File: src/rtl/wishbone_pkg.sv
// Shared types and width helpers for the Wishbone slave transactor.
package wishbone_pkg;

    localparam int unsigned ADR_W = 32;
    localparam int unsigned DAT_W = 32;
    localparam int unsigned SEL_W = DAT_W / 8;

    // One captured bus request, in the order presented to the client.
    typedef struct packed {
        logic             we;
        logic [SEL_W-1:0] sel;
        logic [ADR_W-1:0] adr;
        logic [DAT_W-1:0] dat;
    } wb_req_t;

    // Ceiling log2; clog2(1) == 0.
    function automatic int unsigned clog2(input int unsigned value);
        int unsigned result;
        result = 0;
        while ((64'd1 << result) < 64'(value)) begin
            result++;
        end
        return result;
    endfunction

    // Bits needed for a counter spanning 0..max_val inclusive.
    function automatic int unsigned cnt_width(input int unsigned max_val);
        return (max_val == 0) ? 1 : clog2(max_val + 1);
    endfunction

endpackage

File: src/rtl/wb_sync_fifo.sv
// Synchronous FIFO with flush; a pop frees a slot for a push in the same cycle.
module wb_sync_fifo
    import wishbone_pkg::clog2;
    import wishbone_pkg::cnt_width;
#(
    parameter int unsigned WIDTH = 8,
    parameter int unsigned DEPTH = 2
) (
    input  logic             clk,
    input  logic             rst,
    input  logic             enq,
    input  logic [WIDTH-1:0] din,
    input  logic             deq,
    input  logic             flush,
    output logic             full,
    output logic             empty,
    output logic [WIDTH-1:0] head
);

    localparam int unsigned IDX_W = (DEPTH > 1) ? clog2(DEPTH) : 1;
    localparam int unsigned CNT_W = cnt_width(DEPTH);

    logic [WIDTH-1:0] mem_q [DEPTH];
    logic [IDX_W-1:0] rd_q, rd_d;
    logic [IDX_W-1:0] wr_q, wr_d;
    logic [CNT_W-1:0] cnt_q, cnt_d;
    logic             do_enq;
    logic             do_deq;

    assign full   = (cnt_q == CNT_W'(DEPTH));
    assign empty  = (cnt_q == '0);
    assign head   = mem_q[rd_q];
    assign do_deq = deq & ~empty;
    assign do_enq = enq & (~full | do_deq);

    // Pointer and occupancy update; flush wins over everything.
    always_comb begin
        rd_d  = rd_q;
        wr_d  = wr_q;
        cnt_d = cnt_q;
        if (flush) begin
            rd_d  = '0;
            wr_d  = '0;
            cnt_d = '0;
        end else begin
            if (do_deq) begin
                rd_d = rd_q + IDX_W'(1);
            end
            if (do_enq) begin
                wr_d = wr_q + IDX_W'(1);
            end
            cnt_d = cnt_q + CNT_W'(do_enq) - CNT_W'(do_deq);
        end
    end

    // Pointer and count registers.
    always_ff @(posedge clk or posedge rst) begin
        if (rst) begin
            rd_q  <= '0;
            wr_q  <= '0;
            cnt_q <= '0;
        end else begin
            rd_q  <= rd_d;
            wr_q  <= wr_d;
            cnt_q <= cnt_d;
        end
    end

    // Storage array; contents are don't-care while empty.
    always_ff @(posedge clk) begin
        if (do_enq && !flush) begin
            mem_q[wr_q] <= din;
        end
    end

endmodule

File: src/rtl/wishbone_slave_xactor.sv
// Wishbone B4 pipelined slave: bus cycles become a client request stream,
// client responses become ACK_O/DAT_O in request order.
module wishbone_slave_xactor
    import wishbone_pkg::cnt_width;
#(
    parameter int unsigned ADR_W           = 32,
    parameter int unsigned DAT_W           = 32,
    parameter int unsigned SEL_W           = 4,
    parameter int unsigned REQ_DEPTH       = 2,
    parameter int unsigned RSP_DEPTH       = 2,
    parameter int unsigned MAX_OUTSTANDING = 4
) (
    input  logic                         CLK,
    input  logic                         RST,
    input  logic                         CYC_I,
    input  logic                         STB_I,
    input  logic                         WE_I,
    input  logic [ADR_W-1:0]             ADR_I,
    input  logic [SEL_W-1:0]             SEL_I,
    input  logic [DAT_W-1:0]             DAT_I,
    output logic                         STALL_O,
    output logic                         ACK_O,
    output logic [DAT_W-1:0]             DAT_O,
    output logic [SEL_W+ADR_W+DAT_W:0]   client_request_get,
    output logic                         RDY_client_request_get,
    input  logic                         EN_client_request_get,
    input  logic [DAT_W-1:0]             client_response_put,
    output logic                         RDY_client_response_put,
    input  logic                         EN_client_response_put
);

    localparam int unsigned REQ_W = 1 + SEL_W + ADR_W + DAT_W;
    localparam int unsigned CNT_W = cnt_width(MAX_OUTSTANDING);

    logic             req_full, req_empty;
    logic             rsp_full, rsp_empty;
    logic [DAT_W-1:0] rsp_head;

    logic             accept, deq_fire, abort;
    logic             put_seen, put_ok, rsp_enq, rsp_deq;

    logic [CNT_W-1:0] out_q,  out_d;
    logic [CNT_W-1:0] infl_q, infl_d;
    logic [CNT_W-1:0] disc_q, disc_d;
    logic             ack_q,  ack_d;
    logic [DAT_W-1:0] dat_q,  dat_d;

    // Bus-side handshake and client-side qualifiers.
    assign STALL_O  = req_full | (out_q == CNT_W'(MAX_OUTSTANDING)) | (disc_q != '0);
    assign accept   = CYC_I & STB_I & ~STALL_O;
    assign deq_fire = EN_client_request_get & ~req_empty;
    assign abort    = ~CYC_I & ((out_q != '0) | ~rsp_empty);
    assign put_seen = EN_client_response_put & ~rsp_full;
    // A put is only meaningful for a request the client actually holds;
    // stale puts (e.g. after reset) are dropped.
    assign put_ok   = put_seen & (disc_q == '0) & ((infl_q != '0) | deq_fire);
    assign rsp_enq  = put_ok & ~abort;
    assign rsp_deq  = CYC_I & ~rsp_empty;

    assign RDY_client_request_get  = ~req_empty;
    assign RDY_client_response_put = ~rsp_full;
    assign ACK_O = ack_q;
    assign DAT_O = dat_q;

    wb_sync_fifo #(
        .WIDTH (REQ_W),
        .DEPTH (REQ_DEPTH)
    ) u_req_fifo (
        .clk   (CLK),
        .rst   (RST),
        .enq   (accept),
        .din   ({WE_I, SEL_I, ADR_I, DAT_I}),
        .deq   (deq_fire),
        .flush (abort),
        .full  (req_full),
        .empty (req_empty),
        .head  (client_request_get)
    );

    wb_sync_fifo #(
        .WIDTH (DAT_W),
        .DEPTH (RSP_DEPTH)
    ) u_rsp_fifo (
        .clk   (CLK),
        .rst   (RST),
        .enq   (rsp_enq),
        .din   (client_response_put),
        .deq   (rsp_deq),
        .flush (abort),
        .full  (rsp_full),
        .empty (rsp_empty),
        .head  (rsp_head)
    );

    // Counter bookkeeping, ACK generation and abort handling.
    always_comb begin
        out_d  = out_q;
        infl_d = infl_q;
        disc_d = disc_q;
        ack_d  = rsp_deq;
        dat_d  = rsp_deq ? rsp_head : '0;
        if (abort) begin
            // Whatever the client still holds must be answered and dropped.
            out_d  = '0;
            infl_d = '0;
            disc_d = infl_q + CNT_W'(deq_fire) - CNT_W'(put_ok);
            ack_d  = 1'b0;
            dat_d  = '0;
        end else begin
            out_d  = out_q + CNT_W'(accept) - CNT_W'(ack_q);
            infl_d = infl_q + CNT_W'(deq_fire) - CNT_W'(put_ok);
            if ((disc_q != '0) && put_seen) begin
                disc_d = disc_q - CNT_W'(1);
            end
        end
    end

    // State registers.
    always_ff @(posedge CLK or posedge RST) begin
        if (RST) begin
            out_q  <= '0;
            infl_q <= '0;
            disc_q <= '0;
            ack_q  <= 1'b0;
            dat_q  <= '0;
        end else begin
            out_q  <= out_d;
            infl_q <= infl_d;
            disc_q <= disc_d;
            ack_q  <= ack_d;
            dat_q  <= dat_d;
        end
    end

    // Client must not pop an empty request stream.
    a_pop_when_empty: assert property (@(posedge CLK) disable iff (RST)
        EN_client_request_get |-> RDY_client_request_get);

    // Outstanding count stays within its limit.
    a_out_bound: assert property (@(posedge CLK) disable iff (RST)
        out_q <= CNT_W'(MAX_OUTSTANDING));

endmodule
File: config.mk
export PLATFORM = ihp-sg13g2
export DESIGN_NAME = wishbone_slave_xactor
export DESIGN_NICKNAME = d
export VERILOG_FILES = /design/src/rtl/wishbone_pkg.sv /design/src/rtl/wb_sync_fifo.sv /design/src/rtl/wishbone_slave_xactor.sv
export SDC_FILE = /design/constraint.sdc
export NUM_CORES = 1
export LEC_CHECK = 0
export ABC_AREA = 1
export BUFFER_PORTS_ARGS = -buffer_cell sg13g2_buf_2
export CAP_MARGIN = 20
export CORE_UTILIZATION = 60
export CTS_BUF_LIST = sg13g2_buf_4 sg13g2_buf_8
export DETAILED_ROUTE_END_ITERATION = 10
export PLACE_DENSITY_LB_ADDON = 0.1
export SYNTH_ARGS = -nofsm -noshare
export SYNTH_HDL_FRONTEND = slang
export SYNTH_SLANG_ARGS = --single-unit
File: constraint.sdc
create_clock -name CLK -period 2.59 [get_ports CLK]
set_clock_uncertainty 0.05 [all_clocks]
set_input_delay 0.3885 -clock CLK [delete_from_list [all_inputs] [get_ports CLK]]
set_output_delay 0.3885 -clock CLK [all_outputs]
set_load 0.02 [all_outputs]
# ---- Word level (Yosys, flattened, before mapping)
# Memory sizes are Yosys's and may differ from the RTL's.
# Index checks and enable logic that the tools add are counted.
dict set report op_classes {
  eq_ne 3
  n_bitwise 26
  n_mux 21
  reduce_logical 15
  add_sub_neg 13
}
# cell count
set ops {}
lappend ops {{$mux W32} 2}
lappend ops {{$and A1 B1 Y1} 13}
lappend ops {{$mux W1} 13}
lappend ops {{$mux W3} 4}
lappend ops {{$reduce_bool A2 Y1} 5}
lappend ops {{$reduce_bool A3 Y1} 3}
lappend ops {{$not A1 Y1} 7}
lappend ops {{$add A3 B1 Y3} 2}
lappend ops {{$or A1 B1 Y1} 6}
lappend ops {{$sub A3 B1 Y3} 2}
lappend ops {{$add A1 B1 Y1 const B} 4}
lappend ops {{$add A2 B1 Y2} 2}
lappend ops {{$eq A2 B2 Y1 const B} 2}
lappend ops {{$logic_not A2 Y1} 2}
lappend ops {{$mux W2} 2}
lappend ops {{$sub A2 B1 Y2} 2}
lappend ops {{$eq A3 B3 Y1 const B} 1}
lappend ops {{$logic_and A1 B1 Y1} 3}
lappend ops {{$logic_not A3 Y1} 1}
lappend ops {{$sub A3 B1 Y3 const B} 1}
lappend ops {{$logic_not A1 Y1} 1}
dict set report word_totals {
  wordCells 91
  inputBits 107
  register_bits 50
  ramBits 202
  memories 2
}
# name words width rd rd_ports_with_merged_regs write_ports line_no
set memory_table {}
lappend memory_table {u_req_fifo.mem_q 2 69 1 0 1 wb_sync_fifo.sv:23} ;# logic [WIDTH-1:0] mem_q [DEPTH];
lappend memory_table {u_rsp_fifo.mem_q 2 32 1 0 1 wb_sync_fifo.sv:23}

# ---- Longest topological paths before layout
dict set report logic_depth {
  depth_word 10
  depth_mapped 12
  ltp_nobuf 11
}

# ---- Hierarchy
# A second synthesis with hierarchy kept.
dict set report unflattened {
  hier_cells 1102
  area_unflattened_um2 20388.4
}
# mod area_each_um2 seq_area_each_um2 instances cells_per_inst
set by_module_without_submodules {}
lappend by_module_without_submodules {{wb_sync_fifo at u_req_fifo} 11708.3 6956.4 1 633}
lappend by_module_without_submodules {{wb_sync_fifo at u_rsp_fifo} 5617.4 3331.2 1 316}
lappend by_module_without_submodules {wishbone_slave_xactor 3062.7 2057.5 1 153}

# ---- Worst setup path after synthesis
# No wires, ideal clock.
dict set report synth_timing {
  path_kind {reg2reg}
  startpoint {register disc_q[0]}
  endpoint {memory u_req_fifo.mem_q[1][10] in the netlist's numbering}
  setup_slack_ns 1.247
  synth_period_minus_slack_ns 1.343
  stages_incl_launch_ff 9
  t_arrival_ns 1.167
  setup_ns 0.126
  path_cell_list {dfrbpq_1 > nor3_2 > nand3_1 > nor3_2 > nand2_2 > buf_4 > buf_16 > buf_16 > o21ai_1}
}
dict set report synth_between {
  elab_chain_cells 8
}
# item line_no
set synth_lines {}
lappend synth_lines {{from (decl)} wishbone_slave_xactor.sv:44} ;# logic [CNT_W-1:0] disc_q, disc_d;
lappend synth_lines {{from (signal assigned)} wishbone_slave_xactor.sv:129} ;# disc_q <= disc_d;
lappend synth_lines {{$reduce_bool A3 Y1} wishbone_slave_xactor.sv:49} ;# assign STALL_O = req_full | (out_q == CNT_W'(MAX_OUTSTANDING)) | (disc_q != '0);
lappend synth_lines {{$or A1 B1 Y1} wishbone_slave_xactor.sv:49}
lappend synth_lines {{via STALL_O} wishbone_slave_xactor.sv:21} ;# output logic STALL_O,
lappend synth_lines {{$not A1 Y1} wishbone_slave_xactor.sv:50} ;# assign accept = CYC_I & STB_I & ~STALL_O;
lappend synth_lines {{$and A1 B1 Y1} wishbone_slave_xactor.sv:50}
lappend synth_lines {{$and A1 B1 Y1} wb_sync_fifo.sv:34} ;# assign do_enq = enq & (~full | do_deq);
lappend synth_lines {{$logic_and A1 B1 Y1} wb_sync_fifo.sv:71} ;# if (do_enq && !flush) begin
lappend synth_lines {{$mux W1} wb_sync_fifo.sv:71}
lappend synth_lines {{$mux W1 (not written as such)} wb_sync_fifo.sv:72} ;# mem_q[wr_q] <= din;
lappend synth_lines {{to (decl)} wb_sync_fifo.sv:23}
# The timed path passes the listed nets, and every way through them passes these cells.

# ---- Worst setup path in the final report
dict set report layout_timing {
  startpoint {register u_req_fifo.rd_q}
  endpoint {output port client_request_get[58]}
}
dict set report layout_between {
  elab_chain_cells 1
}
# item line_no
set layout_lines {}
lappend layout_lines {{from (decl)} wb_sync_fifo.sv:24} ;# logic [IDX_W-1:0] rd_q, rd_d;
lappend layout_lines {{from (signal assigned)} wb_sync_fifo.sv:63} ;# rd_q <= rd_d;
lappend layout_lines {{$mem_v2 Z2 W69} -}
lappend layout_lines {{to (decl)} wishbone_slave_xactor.sv:24} ;# output logic [SEL_W+ADR_W+DAT_W:0] client_request_get,
# Every way passes these cells.

==> qor_table.md <==
| Metric | Reported | Unit |
|:---|:---|:---|
| Run status | finished, final reports clean | - |
| Busiest metal layer after global routing | Metal2 | - |
| Cells traversed along the worst timing path | buf_1 > buf_1 > buf_1 > mux2_1 > buf_2 | - |
| Worst vdd rail ir drop | 13.3 | mV |
| Number of buffers inserted by hold repair at cts | 0 | - |
| Synth-to-Final Area Change | 18.5 | % |
| Count of unresolved DRC violations after routing | 0 | - |
| Dominant synthesized flop cell | sg13g2_dfrbpq_1 | - |
| Portion of total power attributed to the clock network | 16.1 | % |
| Post-CTS clock slew at the launch and capture registers of the worst setup and hold paths | 0.03 | ns |
| Most frequent cell on the critical path | sg13g2_buf_1 | - |
| Category of the most critical setup path | reg2out | - |
| CTS Buffer Depth | 3 | - |
| Placed wire-length estimate after detailed placement | 27.6 | mm |
| Final worst path period need | 1.91 | ns |
| Power Density | 535 | mW/mm^2 |
| Vert. Die Dim | 220 | microns |
| Largest net degree at the start of global routing | 9 | - |
| Core ar. | 0.0334 | sq mm |
| Total placed cells including tap cells | 1,538 | - |
| Final wirelength | 34.8 | mm |
| Total negative setup slack | 0 | ns |
| Number of rows created at floorplan | 48 | - |
| Synth Register Bits | 252 | - |
| Metal2 GRT Util | 23.9 | % |
| LEAKAGE | 720 | nW |
| Tap cells | 0 | - |
| Number of max-capacitance violations reported | 0 | - |
| Yosys top cell area share | 60.3 | % |
| Clock Sinks | 252 | - |
| Fin cells | 1,580 | - |
| Switching Share | 23.8 | % |
| Top fanout value on the critical path | 7 | - |
| Number of unique standard cell types used by synthesis | 29 | - |
| Hold WS | 0.236 | ns |
| Detailed Route Iter0 Violations | 300 | - |
| Count of buffers from port buffering | 211 | - |
| Post-CTS setup buffers | 0 | - |
| Gates resized, CTS repair | 0 | - |
| Mean post-synth cell area | 18.7 | sq um |
| Initial Utilization | 61.3 | % |
| Gp weighted congestion | 0.522 | - |
| Tcrit/Tclk final | 73.9 | % |
| Category of the worst setup path launch point | flip-flop | - |
| Slew at the pin closest to its max-slew limit | 0.293 | ns |
| Final layout net count | 1,688 | - |
| Clock insertion delay at the later pin of the skew report | 0.28 | ns |
| Proportion of layout cells with a drive suffix above 1 | 16.9 | % |
| Antenna-violating nets left | 0 | - |
| Cell types occupying the most area after synthesis | sg13g2_dfrbpq_1 (60%), sg13g2_o21ai_1 (9.5%), sg13g2_nand2_1 (7.9%) | - |
| Fraction of Metal3 tracks used by global routing | 14.7 | % |
| Number of global-route vias before repair | 8,658 | - |
| Number of instances in the synthesized netlist | 1,094 | - |
| Share of the yosys chip area belonging to registers | 60.3 | % |
| Arr. time, crit path | 1.48 | ns |
| Top post-synthesis cells by count | sg13g2_dfrbpq_1 (252), sg13g2_nand2_1 (222), sg13g2_o21ai_1 (214), sg13g2_inv_1 (116), sg13g2_mux2_1 (69) | - |
| Clock tree from TritonCTS | done | - |
| Metal4 usage | 0.0729 | % |
| WL per Instance | 22.0 | microns |
| Top-Level Pins | 212 | - |
| Finish-stage setup viols | 0 | - |
| Wire length of the first global-routing pass | 54.1 | mm |
| Initial antenna violation count | 0 | - |
| Number of max-slew violations in the final report | 0 | - |
| Portion of total power attributed to sequential cells | 60.6 | % |
| Global Route Usage Sum | 9.41 | % |
| Final core utilization | 72.6 | % |
| Power spent charging and discharging nets | 3.10 | mW |
| Cell-internal power | 9.89 | mW |
| Final hold violations | 0 | - |
| Achievable clock frequency | 523 | MHz |
| Slowest stage cell, crit path | sg13g2_dfrbpq_1 | - |
| Tightest Hold Check Type | reg2reg | - |
| Max-fanout violation count | 0 | - |
| Overflow left after global routing | 0 | - |
| Number of vias per cell after detailed routing | 5.12 | - |
| Cell type contributing the most total cell area after synthesis | sg13g2_dfrbpq_1 | - |
| Crit path capture type | primary output | - |
| Relative contribution of combinational cells to total power | 23.3 | % |
| Clock Root Buffer | sg13g2_buf_8 | - |
| H-tree lvl count | 3 | - |
| Number of clock buffers inserted by TritonCTS | 41 | - |
| RSZ-0062 raised after global routing | no | - |
| Worst endpoint required time | 2.15 | ns |
| Filler cell count | 1,490 | - |
| Via count | 8,097 | - |
| Relative max-transition margin | 88.3 | % |
| Post-synthesis instance area | 0.0205 | sq mm |
| Most frequently used cell type in the post-synthesis netlist | sg13g2_dfrbpq_1 | - |
| Delay of the slowest cell on the worst path | 0.26 | ns |
| Antenna diodes | 0 | - |
| Horiz. Die Dim | 220 | microns |
| Yosys warnings | 1 | - |
| DIE AREA | 0.0483 | sq mm |
| First-pass iteration count of the detailed router | 4 | - |
## worst paths after layout
path | start | cells after the start | to | slack, ns
hold / removal | u_rsp_fifo.mem_q[0][1] | 2 | u_rsp_fifo.mem_q[0][1] | 0.24
setup reg to reg | disc_q[0] | 8 | u_req_fifo.mem_q[0][15] | 0.84
min in group asynchronous | RST | 2 | DAT_O[26] | 0.48
setup / recovery | u_req_fifo.rd_q | 5 | client_request_get[58] | 0.68
max in group asynchronous | RST | 4 | out_q[0] | 1.46
hold reg to reg | u_rsp_fifo.mem_q[0][1] | 2 | u_rsp_fifo.mem_q[0][1] | 0.24
## layout make-up
cell class	count	area (sq um)	area share (%)
flip-flops and latches	252	12300	50.8
multi-input cells	657	6220	25.6
repair buffers	310	2630	10.8
tie cells	202	1470	6.04
clock buffers	41	967	3.98
inverters	117	639	2.63
clock inverters	1	10.9	0.0448
## stage by stage
step	setup slack, ns	total power [mW]	cell area (sq um)
finish	0.676	13.0	24300
global route	0.542	13.6	24300
CTS	0.632	13.1	24300
detailed placement	0.797	11.0	23300
global placement	0.850	10.8	23300
floorplan	1.07	9.98	21900
## state kept, by name (all words and copies together) (netlist names)
name / cells
u_rsp_fifo.wr_q: 1
ACK_O: 1
disc_q: 3
u_rsp_fifo.cnt_q: 2
DAT_O: 32
u_req_fifo.wr_q: 1
infl_q: 3
u_req_fifo.cnt_q: 2
u_rsp_fifo.rd_q: 1
u_rsp_fifo.mem_q: 64
u_req_fifo.mem_q: 138
out_q: 3
u_req_fifo.rd_q: 1
## worst max-delay path: cells and delay by family (launching register included)
family / cells / cell delay (ns)
multiplexers: 1 / 0.22
flip-flops: 1 / 0.26
buffers and inverters: 4 / 0.72
## power groups by stage
stage	Sequential [mW]	Combinational, mW	Clock (mW)
floorplan	7.75	2.22	0
global placement	7.88	2.95	0
detailed placement	7.92	3.03	0
CTS	7.87	3.05	2.13
global route	7.97	3.36	2.26
finish	7.87	3.02	2.09
## cells in the final DEF, fill, tap and decap left out
master           count
sg13g2_nor2_1       38
sg13g2_o21ai_1     214
sg13g2_a21oi_2       1
sg13g2_nor3_2        2
sg13g2_nand2b_1      1
sg13g2_nand2_1     222
sg13g2_buf_2       211
sg13g2_tiehi       202
sg13g2_inv_1       116
sg13g2_xnor2_1       6
sg13g2_nand3_1       7
sg13g2_nand3b_1      1
sg13g2_xor2_1        4
sg13g2_nand2b_2      1
sg13g2_inv_4         1
sg13g2_dfrbpq_1    252
sg13g2_and3_1        1
sg13g2_a22oi_1       1
sg13g2_a21oi_1      37
sg13g2_mux2_1       69
sg13g2_nor3_1        4
sg13g2_inv_2         1
sg13g2_buf_1        99
sg13g2_nor2b_1      36
sg13g2_nand2_2       8
sg13g2_buf_8        41
sg13g2_and2_1        3
sg13g2_nor2_2        1
## kinds of logic (layout without fill, tap and decap cells)
| group | count (synthesis) | after routing | synth area share (%) |
|---|---|---|---|
| AOI/OAI and AO/OA | 253 | 253 | 11.2 |
| and+or+nand+nor | 325 | 325 | 12.3 |
| muxes | 69 | 69 | 6.11 |
| other | 1 | 202 | 0.0354 |
| DFF | 252 | 252 | 60.3 |
| xor gates and xnor gates | 10 | 10 | 0.708 |
| buffers and inverters | 184 | 469 | 9.35 |
## per-layer routing
metal,vias to the layer above,part of all wire [%],wire (microns)
Metal1,4493,-,-
Metal2,3535,57,19700
Metal3,69,42,14700
Metal4,0,1.1,398
Metal5,-,0,0
Power figures use the tool's default switching activity.
